`src/rtl/instr_loader_pkg.sv`:
```
// Shared types and constants for the instruction loader.
// LOADER_CHECKSUM_EN adds the CHECK state used by the trailing checksum byte.
`timescale 1ns/1ps
package instr_loader_pkg;

    localparam int INSTR_W = 32;
    localparam int BYTE_W  = 8;

    typedef enum logic [2:0] {
        IDLE,
        COLLECT,
        WRITE,
`ifdef LOADER_CHECKSUM_EN
        CHECK,
`endif
        DONE
    } loader_state_t;

endpackage

```
`src/rtl/instr_loader_if.sv`:
```
// Byte-stream input and instruction-memory store bus of the loader.
// master = the loader, slave = byte source / instruction memory side.
`timescale 1ns/1ps
interface instr_loader_if #(
    parameter int ADDR_W = 6
);
    import instr_loader_pkg::*;

    logic [BYTE_W-1:0]  byte_in;
    logic               byte_valid;
    logic               byte_ready;
    logic               store_en;
    logic [ADDR_W-1:0]  store_address;
    logic [INSTR_W-1:0] store_data;

    modport master (
        input  byte_in, byte_valid,
        output byte_ready, store_en, store_address, store_data
    );

    modport slave (
        output byte_in, byte_valid,
        input  byte_ready, store_en, store_address, store_data
    );

endinterface

```
`src/rtl/instr_loader_byte_packer.sv`:
```
// Little-endian byte-to-word assembler: first byte lands in [7:0].
// word/word_valid are combinational so the word is usable on the fourth accepting edge.
`timescale 1ns/1ps
module byte_packer
    import instr_loader_pkg::*;
(
    input  logic               clk,
    input  logic               reset,
    input  logic               clear,
    input  logic               accept,
    input  logic [BYTE_W-1:0]  byte_in,
    output logic               word_valid,
    output logic [INSTR_W-1:0] word
);

    logic [1:0]                byte_idx_q;
    logic [INSTR_W-BYTE_W-1:0] shift_q;

    always_ff @(posedge clk or posedge reset) begin
        if (reset) begin
            byte_idx_q <= '0;
            shift_q    <= '0;
        end else if (clear) begin
            byte_idx_q <= '0;
        end else if (accept) begin
            byte_idx_q <= byte_idx_q + 2'd1;
            shift_q    <= {byte_in, shift_q[INSTR_W-BYTE_W-1:BYTE_W]};
        end
    end

    assign word_valid = accept && (byte_idx_q == 2'd3);
    assign word       = {byte_in, shift_q};

endmodule

```
`src/rtl/instr_loader.sv`:
```
// Serial-byte instruction loader: writes len words into instruction memory, holding the core.
// Define LOADER_CHECKSUM_EN to require a trailing XOR checksum byte before completion.
`timescale 1ns/1ps
module instr_loader
    import instr_loader_pkg::*;
#(
    parameter int DEPTH  = 64,
    parameter int ADDR_W = 6
) (
    input  logic           clk,
    input  logic           reset,
    input  logic           load_start,
    input  logic [6:0]     load_len,
    input  logic           load_abort,
    instr_loader_if.master bus,
    output logic           core_hold,
    output logic           load_busy,
    output logic           load_done,
    output logic           load_err
);

    localparam int LEN_W = ADDR_W + 1;

    loader_state_t      state_q, state_d;
    logic [LEN_W-1:0]   len_q, word_cnt_q, len_clamped;
    logic [ADDR_W-1:0]  addr_q;
    logic [INSTR_W-1:0] data_q;
    logic               start_ok, abort_now, pack_accept, pack_clear;
    logic               word_valid, byte_ready, store_en;
    logic [INSTR_W-1:0] word;
`ifdef LOADER_CHECKSUM_EN
    logic [BYTE_W-1:0]  xor_q;
`endif

    assign len_clamped = (32'(load_len) > DEPTH) ? LEN_W'(DEPTH) : LEN_W'(load_len);
    assign abort_now   = load_abort && (state_q != IDLE);
    // Kept independent of byte_ready so the packer's word_valid feeds the FSM without a loop.
    assign pack_accept = (state_q == COLLECT) && bus.byte_valid && !load_abort;
    assign pack_clear  = start_ok || abort_now;

    byte_packer u_packer (
        .clk        (clk),
        .reset      (reset),
        .clear      (pack_clear),
        .accept     (pack_accept),
        .byte_in    (bus.byte_in),
        .word_valid (word_valid),
        .word       (word)
    );

    always_comb begin
        state_d    = state_q;
        byte_ready = 1'b0;
        store_en   = 1'b0;
        load_done  = 1'b0;
        start_ok   = 1'b0;
        case (state_q)
            IDLE: begin
                if (load_start && (load_len != '0)) begin
                    start_ok = 1'b1;
                    state_d  = COLLECT;
                end
            end
            COLLECT: begin
                byte_ready = 1'b1;
                if (word_valid) state_d = WRITE;
            end
            WRITE: begin
                store_en = 1'b1;
                if ((word_cnt_q + LEN_W'(1)) == len_q) begin
`ifdef LOADER_CHECKSUM_EN
                    state_d = CHECK;
`else
                    state_d = DONE;
`endif
                end else begin
                    state_d = COLLECT;
                end
            end
`ifdef LOADER_CHECKSUM_EN
            CHECK: begin
                byte_ready = 1'b1;
                if (bus.byte_valid) state_d = (bus.byte_in == xor_q) ? DONE : IDLE;
            end
`endif
            DONE: begin
                load_done = 1'b1;
                state_d   = IDLE;
            end
            default: state_d = IDLE;
        endcase
        if (abort_now) begin
            state_d   = IDLE;
            store_en  = 1'b0;
            load_done = 1'b0;
        end
    end

    always_ff @(posedge clk or posedge reset) begin
        if (reset) begin
            state_q    <= IDLE;
            len_q      <= '0;
            word_cnt_q <= '0;
            addr_q     <= '0;
            data_q     <= '0;
            load_err   <= 1'b0;
`ifdef LOADER_CHECKSUM_EN
            xor_q      <= '0;
`endif
        end else begin
            state_q <= state_d;
            if (start_ok) begin
                len_q      <= len_clamped;
                word_cnt_q <= '0;
                load_err   <= 1'b0;
            end
            // Address/data registered on the assembling edge so they stay put outside WRITE.
            if (word_valid) begin
                addr_q <= word_cnt_q[ADDR_W-1:0];
                data_q <= word;
            end
            if ((state_q == WRITE) && !load_abort) word_cnt_q <= word_cnt_q + LEN_W'(1);
            if (abort_now) load_err <= 1'b1;
`ifdef LOADER_CHECKSUM_EN
            if (start_ok) xor_q <= '0;
            else if (pack_accept) xor_q <= xor_q ^ bus.byte_in;
            if ((state_q == CHECK) && bus.byte_valid && !load_abort && (bus.byte_in != xor_q))
                load_err <= 1'b1;
`endif
        end
    end

    assign load_busy         = (state_q != IDLE);
    assign core_hold         = load_busy;
    assign bus.byte_ready    = byte_ready;
    assign bus.store_en      = store_en;
    assign bus.store_address = addr_q;
    assign bus.store_data    = data_q;

endmodule

```
`src/flat_wrapper.sv`:
```
// flat-port wrapper written by rule: the top's interface ports become plain ports
module instr_loader_flat import instr_loader_pkg::*;
#(
    parameter int DEPTH  = 64,
    parameter int ADDR_W = 6
)
  (clk, reset, load_start, load_len, load_abort, core_hold, load_busy, load_done, load_err, bus_byte_in, bus_byte_valid, bus_byte_ready, bus_store_en, bus_store_address, bus_store_data);
  instr_loader_if #(.ADDR_W(ADDR_W)) bus_i ();
  input  logic clk;
  input  logic reset;
  input  logic load_start;
  input  logic [6:0] load_len;
  input  logic load_abort;
  output logic core_hold;
  output logic load_busy;
  output logic load_done;
  output logic load_err;
  input wire logic [$bits(bus_i.byte_in)-1:0] bus_byte_in;
  input wire logic [$bits(bus_i.byte_valid)-1:0] bus_byte_valid;
  output wire logic [$bits(bus_i.byte_ready)-1:0] bus_byte_ready;
  output wire logic [$bits(bus_i.store_en)-1:0] bus_store_en;
  output wire logic [$bits(bus_i.store_address)-1:0] bus_store_address;
  output wire logic [$bits(bus_i.store_data)-1:0] bus_store_data;
  assign bus_i.byte_in = bus_byte_in;
  assign bus_i.byte_valid = bus_byte_valid;
  assign bus_byte_ready = bus_i.byte_ready;
  assign bus_store_en = bus_i.store_en;
  assign bus_store_address = bus_i.store_address;
  assign bus_store_data = bus_i.store_data;
  instr_loader #(.DEPTH(DEPTH), .ADDR_W(ADDR_W)) u_core (.clk(clk), .reset(reset), .load_start(load_start), .load_len(load_len), .load_abort(load_abort), .bus(bus_i), .core_hold(core_hold), .load_busy(load_busy), .load_done(load_done), .load_err(load_err));
endmodule
```
`config.mk`:
```
export PLATFORM = asap7
export DESIGN_NAME = instr_loader_flat
export DESIGN_NICKNAME = d
export VERILOG_FILES = /design/src/rtl/instr_loader_pkg.sv /design/src/rtl/instr_loader_if.sv /design/src/rtl/instr_loader_byte_packer.sv /design/src/rtl/instr_loader.sv /design/src/flat_wrapper.sv
export SDC_FILE = /design/constraint.sdc
export NUM_CORES = 1
export LEC_CHECK = 0
export ABC_AREA = 1
export BUFFER_PORTS_ARGS = -buffer_cell BUFx2_ASAP7_75t_R
export CORE_MARGIN = 1
export CORE_UTILIZATION = 30
export CORNER = BC
export CTS_CLUSTER_SIZE = 16
export DETAILED_ROUTE_END_ITERATION = 12
export MAX_ROUTING_LAYER = M5
export PLACE_DENSITY = 0.55
export SKIP_LAST_GASP = 1
export SYNTH_ARGS = -nofsm -noshare
export SYNTH_HDL_FRONTEND = slang
export SYNTH_HIERARCHICAL = 1
export SYNTH_MINIMUM_KEEP_SIZE = 0
export SYNTH_SLANG_ARGS = --single-unit
export TNS_END_PERCENT = 1
```
`constraint.sdc`:
```
# times in ps, capacitances in fF
create_clock -name clk -period 480 [get_ports clk]
set_input_delay 48 -clock clk [delete_from_list [all_inputs] [get_ports clk]]
set_output_delay 48 -clock clk [all_outputs]
set_load 10 [all_outputs]
```
# [Word-level counts from Yosys, hierarchy flattened]
# Index checks and enable logic that the tools add are counted.
# Widths: inputs -> output; s select.
[classes] add_sub_neg=2 magnitude_cmp=1 eq_ne=7 muxes=19 n_bitwise=1 reduce_logical=16
[ops] cell="$mux 7" count=3
[ops] cell="$mux 1" count=9
[ops] cell="$mux 3" count=3
[ops] cell="$pmux 3 s3" count=1
[ops] cell="$add 7x1->7 const B" count=1
[ops] cell="$eq 7x7->1" count=1
[ops] cell="$gt 7x7->1 const B" count=1
[ops] cell="$reduce_bool 7->1" count=1
[ops] cell="$eq 3x2->1 const B" count=2
[ops] cell="$logic_and 1x1->1" count=6
[ops] cell="$mux 2" count=3
[ops] cell="$reduce_bool 2->1" count=3
[ops] cell="$reduce_and 2->1" count=2
[ops] cell="$eq 3x1->1 const B" count=1
[ops] cell="$logic_not 3->1" count=1
[ops] cell="$ne 3x1->1 const B" count=1
[ops] cell="$ne 3x2->1 const B" count=1
[ops] cell="$reduce_bool 3->1" count=1
[ops] cell="$add 2x1->2 const B" count=1
[ops] cell="$eq 2x2->1 const B" count=1
[ops] cell="$logic_not 1->1" count=1
[ops] cell="$logic_or 1x1->1" count=1
[ops] cell="$not 1->1" count=1
[word_totals] register_bits=82 out_inout_bits=44 wordCells=54

# [Depth between registers and ports, before layout]
# Gate-level depths: netlist (run 1).
[depth] depth_word=7 ltp_mapped=10 mapped_depth_nobuf=9

# [Modules after synthesis]
# Netlist (run 1), hierarchy kept.
[modules_own_cells] mod="instr_loader" n_inst=1 cells_each=287 area_per_inst_um2=40.591
[modules_own_cells] mod="byte_packer" n_inst=1 cells_each=132 area_per_inst_um2=18.794

# [Worst setup path before layout (run 1)]
# No wires, ideal clock.
[synth_timing] path_type="register to register" startpoint="reg u_core.state_q[0]" endpoint="reg u_core.data_q[10] (netlist: u_core/bus.store_data[10])" setup_time_ps=14.7 arrival_time_ps=247.1 required_ps=465.3 path_slack_ps=218.2 stages_incl_launch_ff=10 path_cell_list="DFFASRHQNx1 -> NOR2x1 -> AND3x1 -> NAND2x1 -> NOR2x1 -> BUFx2 -> BUFx2 -> BUFx2 -> NOR2x1 -> AO21x1"
[synth_via] elab_chain_cells=4
[synth_lines] item="start, declared" line_no="instr_loader.sv:24" text="loader_state_t state_q, state_d;"
[synth_lines] item="start signal, assigned" line_no="instr_loader.sv:111" text="state_q <= state_d;"
[synth_lines] item="$eq 3x1->1" line_no="instr_loader.sv:38" text="assign pack_accept = (state_q == COLLECT) && bus.byte_valid && !load_abort;"
[synth_lines] item="$logic_and 1x1->1 (2 in series)" line_no="instr_loader.sv:38"
[synth_lines] item="via u_core.pack_accept" line_no="instr_loader.sv:28" text="logic start_ok, abort_now, pack_accept, pack_clear;"
[synth_lines] item="$logic_and 1x1->1" line_no="instr_loader_byte_packer.sv:31" text="assign word_valid = accept && (byte_idx_q == 2'd3);"
[synth_lines] item="via u_core.word_valid" line_no="instr_loader.sv:29" text="logic word_valid, byte_ready, store_en;"
[synth_lines] item="end signal, assigned" line_no="instr_loader.sv:120" text="data_q <= word;"
[synth_lines] item="end, declared" line_no="instr_loader.sv:27" text="logic [INSTR_W-1:0] data_q;"
# The timed path passes the listed nets, and every way through them passes these cells.
# A chain may end at the register's enable or synchronous reset.

# [Final worst setup path (run 1)]
[layout_timing] startpoint="reg u_core.state_q[0]" endpoint="reg u_core.u_packer.shift_q[21]"
[layout_via] elab_chain_cells=5
[layout_lines] item="$logic_not 3->1 / $reduce_bool 3->1 (equally long branches)" line_no="instr_loader.sv:57, instr_loader.sv:36"
[layout_lines] item="$mux 1 / $logic_and 1x1->1 (equally long branches)" line_no="instr_loader.sv:57, instr_loader.sv:36"
[layout_lines] item="$logic_or 1x1->1 (*)" line_no="instr_loader.sv:39" text="assign pack_clear = start_ok || abort_now;"
[layout_lines] item="via u_core.pack_clear" line_no="instr_loader.sv:28"
[layout_lines] item="$not 1->1 (no source line) (*)"
[layout_lines] item="$reduce_and 2->1 (no source line) (*)"
[layout_lines] item="end signal, assigned" line_no="instr_loader_byte_packer.sv:27" text="shift_q <= {byte_in, shift_q[INSTR_W-BYTE_W-1:BYTE_W]};"
[layout_lines] item="end, declared" line_no="instr_loader_byte_packer.sv:17" text="logic [INSTR_W-BYTE_W-1:0] shift_q;"
# Mark *: on every way through the listed nets, which the timed path passes. The rest lies on a longest branch.

==> out/results.ini, run 1 <==
[status]
status=finished clean

[timing]
setup-violations-final=0
rsz0062_at_grt=no
max_freq_mhz=3420
min_period_over_period=0.610
max_slew_margin=0.269
worst_pin_slew_ps=234
fin_crit_ps=293
setup_tns_ps=0
clock_skew_ps=3.42
maxSlewViolCount=0
finalHoldViolCount=0

[clock_tree]
cts_tree=built
clockBufferDepth=2
ctsRootBufferMaster=BUFx4
holdBufCountCts=0
htreeDepth=3
cts.sinks=81
cts_buffers=9
cts_resized=0
path_clk_slew_ps=20
insertion_delay_ps=49
cts_setup_buffers=0

[global_route]
grt_max_degree=49
grt_first_pass_wirelength_um=1680
grt_overflow=0
grt_pass1_vias=3482
grt_use_total=0.0652

[critical_path]
start_kind=register
reg2reg_from=u_core/state_q[0]$_DFFE_PP0P_
worst-path-stages=7
max_stage_delay_ps=61
path_delay_family=simple AND/OR/NAND/NOR gates
r2r_cells=7
cp.required_ps=513
worstPathMaxFanout=48
startpoint=u_core/state_q[0]$_DFFE_PP0P_
crit_buf_inv=1
criticalPathCategory=register to register
crit_path_top_delay_cell=NAND2x2
path_cells=AND3x1 > OA21x2 > AO21x1 > INVx3 > NAND2x2 > NAND2x1 > OAI21x1
r2r_slack_ps=187
end_kind=register
worst-endpoint-arrival_ps=325

[logic_synthesis]
netlist_area_sq_um=59.4
postSynthCellCount=419
synth_cell_types=32
synth-seq-cells=81
ys_seq_area_frac=0.517
yosysWarnings=34
synth.avg_cell_area_sq_um=0.142

[final_layout]
antenna_cells=0
n_fill_cell=981
multi_input_area_sq_um=21.4
drive_gt1_frac=0.183
seq_area_sq_um=30.7
layoutNonFillerInstCount=654
final_nets=567
area_growth_pct=18.1

[power_and_ir_drop]
p_leak_nw=31.2
p_per_area_nw_per_um2=12900
vdd_ir_drop_max_v=0.00221

[flow_run]
max-cap-violations=0

[floorplanning]
initial_core_util=0.307
die_area_sq_um=258
io_pins=64
coreArea_sq_um=193
die_h_um=16.1
die_w_um=16.1
rows=51

[placed_design]
dp.cells=638
port_buffers=63
gp_congestion=0.560
dp_hpwl_um=722

[detailed_routing]
avgViaCountPerCell=5.61
drcViolationCount=0
ant_nets=0
drt-initial-drc-count=82
drt_wl_total_um=1000
num_vias=3669
firstDrtPassIters=3
wl_per_cell_um=1.54

[min_path]
holdCritStartpoint=load_len[2]
min_path_cells=3
min_path_type=primary input to register

-- report_power, final --
group | total (mW) | internal (mW) | switching, mW
logic | 0.355 | 0.117 | 0.239
clock network | 0.184 | 0.0882 | 0.0959
registers | 0.364 | 0.309 | 0.0544
total | 0.903 | 0.514 | 0.389
-- cell type report --
| class | count | area share |
|---|---|---|
| repair buffers | 65 | 0.0688 |
| clock buffers | 12 | 0.0222 |
| well taps | 102 | 0.0424 |
| clock inverters | 4 | 0.00832 |
| flip-flops and latches | 81 | 0.438 |
| tie cells | 81 | 0.0505 |
| inverters | 101 | 0.0640 |
| multi-input cells | 208 | 0.306 |
-- path summary, 6_finish.rpt --
kind,to
min reg2reg,u_core/u_packer/shift_q[11]$_DFFE_PP0P_
max,u_core/u_packer/shift_q[21]$_DFFE_PP0P_
min in group asynchronous,u_core/bus.store_data[13]$_DFFE_PP0P_
max in group asynchronous,u_core/bus.store_data[6]$_DFFE_PP0P_
min,u_core/len_q[2]$_DFFE_PP0P_
max reg2reg,u_core/u_packer/shift_q[21]$_DFFE_PP0P_
-- cells in the mapped netlist (all sizes together) --
library cell / count / share of area
AND2: 4 / 0.0059
AND3: 4 / 0.0059
AO21: 42 / 0.062
AO22: 5 / 0.011
AO32: 2 / 0.0039
AOI21: 6 / 0.012
BUF: 27 / 0.046
DFFASRHQN: 81 / 0.52
INV: 101 / 0.076
NAND2: 39 / 0.059
NAND3: 5 / 0.016
NOR2: 50 / 0.077
NOR3: 3 / 0.0081
OA21: 2 / 0.0034
OAI21: 31 / 0.061
OAI22: 6 / 0.015
OR2: 1 / 0.0015
OR3: 1 / 0.0015
OR4: 2 / 0.0034
TIEHI: 2 / 0.0015
XNOR2: 1 / 0.0029
XOR2: 4 / 0.011
-- metrics by stage --
step                total power, mW  worst slack [ps]  hold slack, ps  instance area, sq um  utilization
floorplan                     0.688               218            36.9                  62.8            -
global placement              0.727               199            37.3                  68.0        0.352
CTS                           0.911               196            5.76                  70.1        0.363
global route                  0.938               176            5.43                  70.1        0.363
detailed placement            0.730               197            38.0                  68.0        0.352
finish                        0.903               187            8.15                  70.1        0.363
-- per-layer routing --
metal | track usage | up-vias | wire (um) | share of wire
M5 | 0.0183 | 0 | 36 | 0.036
M6 | - | 0 | 0 | 0
M7 | - | - | 0 | 0
M2 | 0.114 | 2070 | 433 | 0.43
M1 | - | 1426 | - | -
M4 | 0.0202 | 33 | 65 | 0.065
M3 | 0.0942 | 140 | 468 | 0.47
-- state kept, by name, summed over array words and instances, names as in the netlist --
register,count
u_core/bus.store_data,32
u_core/u_packer/shift_q,24
u_core/len_q,7
u_core/word_cnt_q,7
u_core/bus.store_address,6
u_core/state_q,2
u_core/u_packer/byte_idx_q,2
u_core/load_err,1
-- cell usage in the layout, fill, tap and decap left out, types with 2 or more instances in the layout --
cell type and count:
INVx1 97, DFFASRHQNx1 81, TIEHIx1 81, BUFx2 63, NOR2x1 46, AO21x1 42, NAND2x1 37, OAI21x1 31
BUFx4 9, OAI22x1 6, AOI21x1 6, AO22x1 5, AND3x1 4, NOR2x2 4, AND2x2 4, NAND3x1 4
INVx2 3, NOR3x1 3, BUFx12 2, INVx3 2, OR4x1 2, OA21x2 2, NAND2x2 2, XOR2x1 2
XOR2x2 2, AO32x1 2
-- kinds of logic after synthesis --
family          Yosys count  synth area share
other cells               2           0.00147
buf+inv                 128             0.122
flops                    81             0.517
compound gates           94             0.168
simple gates            109             0.178
xor+xnor                  5            0.0142
-- worst reg2reg max path, stage delays in order (launching register included) --
cell,delay [ps]
DFFASRHQNx1,57
AND3x1,23
OA21x2,35
AO21x1,22
INVx3,9
NAND2x2,62
NAND2x1,59
OAI21x1,10
(Power assumes the default switching activity.)
==> inputs of run 2 (changes only) <==
Settings changed: PLACE_DENSITY 0.55 to 0.57.
Clock period 480 ps to 250 ps, I/O delays scaled along.
==> out/results.ini, run 2 (synthesis gave the netlist of run 1 again) <==
[status]
status=finished clean

[floorplanning]
die_area_sq_um=258
initial_core_util=0.307
rows=51
io_pins=64
die_h_um=16.1
die_w_um=16.1
coreArea_sq_um=193

[critical_path]
r2r_slack_ps=21
startpoint=u_core/state_q[0]$_DFFE_PP0P_
criticalPathCategory=register to output pin
timing.rr.end=u_core/bus.store_data[9]$_DFFE_PP0P_
worst-endpoint-arrival_ps=206
crit_end=bus_store_en
end_kind=output pin
start_kind=register
reg2reg_from=u_core/state_q[1]$_DFFE_PP0P_
cp.required_ps=225
r2r_cells=8
worstPathMaxFanout=9

[global_route]
grt_use_total=0.0693
grt_first_pass_wirelength_um=1790
grt_pass1_vias=3702
grt_overflow=0
grt_max_degree=56

[placed_design]
gp_congestion=0.579
port_buffers=63
dp_hpwl_um=784

[detailed_routing]
avgViaCountPerCell=5.55
drt_wl_total_um=1080
ant_nets=0
drcViolationCount=0
num_vias=3828
firstDrtPassIters=3
drt-initial-drc-count=87
wl_per_cell_um=1.57

[clock_tree]
path_clk_slew_ps=19
cts.sinks=81
clockBufferDepth=2
cts_buffers=9
insertion_delay_ps=48
cts_resized=0
htreeDepth=3
ctsRootBufferMaster=BUFx4
cts_tree=built

[final_layout]
antenna_cells=0
fin_util=0.378
final_common_cell=INVx1
final_nets=603
most-common-layout-cells=INVx1, BUFx2, DFFASRHQNx1, TIEHIx1, NOR2x1
drive_gt1_frac=0.235
largest_reg_flops=32
area_growth_pct=23.1

[timing]
min_period_over_period=0.922
setup_tns_ps=0
clock_skew_ps=2.93
setup-violations-final=0
worst_pin_slew_ps=167
finalHoldViolCount=0
max_freq_mhz=4340
max_slew_margin=0.478
rsz0062_at_grt=no
fin_crit_ps=231
maxSlewViolCount=0

[power_and_ir_drop]
vdd_ir_drop_max_v=0.00470
p_seq_frac=0.390
p_int_mw=1.05
p_per_area_nw_per_um2=24600
p_total_mw=1.80
p_sw_mw=0.752
power_frac_comb=0.394
switching_share=0.418
p_leak_nw=34.0
clock_power_share=0.216

[min_path]
holdCritStartpoint=bus_byte_in[3]
min_path_type=primary input to register

[flow_run]
max-cap-violations=0

-- run 2: changes by cell type in the layout (fill, tap and decap cells not counted) --
cell and change:
NOR2x2 +1, CKINVDCx5p33 -1, NOR2x1 -1, BUFx2 +29, BUFx6f +3, BUFx3 +4, INVx5 -1, BUFx12 +2
-- run 2: cell type report --
type                            instances  area (sq um)
Fill cell                             966           120
Sequential cell                        81          30.7
Tie cell                               81          3.54
Clock buffer                           14          2.03
Inverter                              101          4.49
Multi-Input combinational cell        208          21.5
Timing Repair Buffer                  101          7.73
Tap cell                              102          2.97
Clock inverter                          2         0.160
-- run 2: power groups by stage --
| stage | sequential [mW] | clock, mW | combinational, mW |
|---|---|---|---|
| after floorplan | 0.696 | 0 | 0.627 |
| after global placement | 0.715 | 0 | 0.693 |
| after detailed placement | 0.717 | 0 | 0.699 |
| after CTS | 0.704 | 0.395 | 0.712 |
| after global routing | 0.712 | 0.410 | 0.740 |
| final | 0.702 | 0.389 | 0.708 |
-- run 2: how the worst min path moves through the flow --
| stage | endpoint | slack [ps] | depth (start not counted) |
|---|---|---|---|
| after floorplan | u_core/len_q[0]$_DFFE_PP0P_ | 24 | 2 |
| after global placement | u_core/u_packer/shift_q[1]$_DFFE_PP0P_ | 38 | 1 |
| after detailed placement | u_core/u_packer/shift_q[6]$_DFFE_PP0P_ | 38 | 1 |
| after CTS | u_core/bus.store_data[27]$_DFFE_PP0P_ | 1 | 3 |
| after global routing | u_core/u_packer/shift_q[19]$_DFFE_PP0P_ | 0.7 | 4 |
| final | u_core/u_packer/shift_q[19]$_DFFE_PP0P_ | 2 | 4 |
-- run 2: repair_timing --
action / in CTS / in global routing
setup buffers: 0 / 0
hold endpoints to repair: 23 / 0
hold buffers: 29 / 0
-- run 2: per-stage QoR --
stage               hold WS (ps)  setup WS [ps]  cells  area, sq um
CTS                         1.43           19.7    690         73.1
finish                      1.68           19.4    690         73.1
detailed placement          37.8           28.6    645         68.8
global route               0.717           10.7    690         73.1
floorplan                   24.5           6.07    498         62.9
global placement            37.6           34.6    645         68.8
-- run 2: per-layer routing --
| layer | GRT usage | vias to the layer above | part of all wire | wire length [um] |
|---|---|---|---|---|
| M5 | 0.0161 | 0 | 0.028 | 30 |
| M2 | 0.123 | 2155 | 0.44 | 476 |
| M3 | 0.101 | 141 | 0.47 | 506 |
| M4 | 0.0217 | 35 | 0.063 | 68 |
| M7 | - | - | 0 | 0 |
| M6 | - | 0 | 0 | 0 |
| M1 | - | 1497 | - | - |
-- run 2: worst max-delay path: stages (launching register included) --
cell and delay (ps):
DFFASRHQNx1 62, NAND2x1 26, NOR2x1 32, BUFx2 36
==> inputs of run 3 (changes only) <==
Settings changed: ABC_AREA 1 to default.
==> out/results.ini, run 3 <==
[status]
status=finished clean

[final_layout]
drive_gt1_frac=0.343
antenna_cells=0
largest_reg_flops=32
area_growth_pct=21.6
final_common_cell=INVx1
most-common-layout-cells=INVx1, BUFx2, DFFASRHQNx1, TIEHIx1, OA21x2
fin_util=0.372
final_nets=598
post-route-cell-area_sq_um=71.0

[timing]
finalHoldViolCount=0
rsz0062_at_grt=no
setup-violations-final=0
worst_pin_slew_ps=160
max_slew_margin=0.501
min_period_over_period=0.932
fin_crit_ps=233
clock_skew_ps=3.22
max_freq_mhz=4290
maxSlewViolCount=0

[floorplanning]
rows=51
die_w_um=16.0
die_area_sq_um=255
die_h_um=16.0
initial_core_util=0.306
coreArea_sq_um=191
io_pins=64

[critical_path]
max_stage_delay_ps=56
cp.required_ps=225
worstPathMaxFanout=8
end_kind=output pin
criticalPathCategory=register to output pin
crit_path_top_delay_cell=DFFASRHQNx1
start_kind=register
path_cells=INVx1 > OR3x2 > INVx2 > BUFx2
worst-endpoint-arrival_ps=208

[global_route]
grt_use_total=0.0705
grt_pass1_vias=3621
grt_overflow=0
grt_first_pass_wirelength_um=1730
grt_max_degree=41

[power_and_ir_drop]
vdd_ir_drop_max_v=0.00489
p_leak_nw=34.8
p_per_area_nw_per_um2=26300

[logic_synthesis]
synth-seq-cells=81
synth.avg_cell_area_sq_um=0.137
synthArstFlopShare=1.00
ys_seq_area_frac=0.526
synth_commonest_cells=INVx1, DFFASRHQNx1, OA21x2
synth_area_leader_cell=DFFASRHQNx1
netlist_area_sq_um=58.4
ys.flop_type=DFFASRHQNx1
synth_most_common_cell=INVx1
synth_cell_types=32
synth_top_area_frac=0.526
synth_area_leaders=DFFASRHQNx1, OA21x2, INVx1
postSynthCellCount=426
yosysWarnings=34

[clock_tree]
path_clk_slew_ps=20
ctsRootBufferMaster=BUFx4
cts.sinks=81
cts_tree=built
htreeDepth=3
insertion_delay_ps=48
cts_buffers=9
cts_setup_buffers=0
clockBufferDepth=2

[placed_design]
gp_congestion=0.575
placed_cell_area_sq_um=67.9
dp_hpwl_um=788
port_buffers=63

[detailed_routing]
drt_wl_total_um=1080
wl_per_cell_um=1.57
ant_nets=0
num_vias=3775
drcViolationCount=0
firstDrtPassIters=2
avgViaCountPerCell=5.51
drt-initial-drc-count=67

[flow_run]
max-cap-violations=0

[min_path]
min_path_type=primary input to register

## run 3: logic make-up after synthesis
group                     share of synthesized area
other                                       0.00150
xor gates and xnor gates                     0.0307
and+or+nand+nor                               0.115
AOI/OAI and AO/OA                             0.196
DFF                                           0.526
buffers and inverters                         0.131
## run 3: routing by layer
layer | wire [um] | track usage | up-vias | share of wire
M1 | - | - | 1504 | -
M2 | 413 | 0.115 | 2062 | 0.38
M3 | 524 | 0.108 | 156 | 0.49
M4 | 76 | 0.0170 | 53 | 0.071
M5 | 60 | 0.0254 | 0 | 0.056
M6 | 0 | - | 0 | 0
M7 | 0 | - | - | 0
## run 3: worst paths after layout
check	endpoint	slack [ps]	depth (start not counted)	start
worst max-delay path	bus_store_en	17	4	u_core/state_q[0]$_DFFE_PP0P_
worst min-delay path	u_core/u_packer/shift_q[19]$_DFFE_PP0P_	3	3	bus_byte_in[3]
worst max register to register	u_core/u_packer/shift_q[6]$_DFFE_PP0P_	21	6	u_core/state_q[1]$_DFFE_PP0P_
worst min register to register	u_core/load_err$_DFFE_PP0P_	47	2	u_core/load_err$_DFFE_PP0P_
max in group asynchronous	u_core/word_cnt_q[1]$_DFFE_PP0P_	160	4	reset
min in group asynchronous	u_core/bus.store_data[20]$_DFFE_PP0P_	10	3	reset
## run 3: repair_timing
action                                 4_1_cts  5_1_grt
hold buffers                                17        1
endpoints found under the hold margin       40        1
setup endpoints to repair                    0        1
resized for setup                            0        1
## run 3: area by class of cell
type | count | area [sq um]
clock buffers | 11 | 1.33
clock inverters | 5 | 0.437
fillers | 1001 | 120
inverters | 114 | 5.04
multi-input cells | 200 | 20.0
flip-flops and latches | 81 | 30.7
well taps | 102 | 2.97
tie cells | 81 | 3.54
repair buffers | 91 | 6.95
## run 3: power by group
group | switching, mW | internal [mW] | leakage (nW)
registers | 0.0818 | 0.589 | 8.77
clock network | 0.183 | 0.144 | 1.39
logic | 0.478 | 0.390 | 24.6
total | 0.742 | 1.12 | 34.8
## run 3: worst max-delay path: cells and delay by family, from the launching register on
kind,cells,cell delay [ps]
flip-flops,1,56
AND/OR/NAND/NOR,1,39
buffers and inverters,3,62
## run 3: metrics by stage
stage	power (mW)	setup WS, ps	setup TNS [ps]	cells	hold slack, ps
6_report	1.87	17.0	0	685	2.59
5_1_grt	1.93	9.35	0	685	0.0228
4_1_cts	1.88	4.46	0	684	0.383
3_5_place_dp	1.55	29.0	0	651	43.4
3_3_place_gp	1.54	31.8	0	651	43.3
2_1_floorplan	1.47	-2.37	-71.1	505	28.8
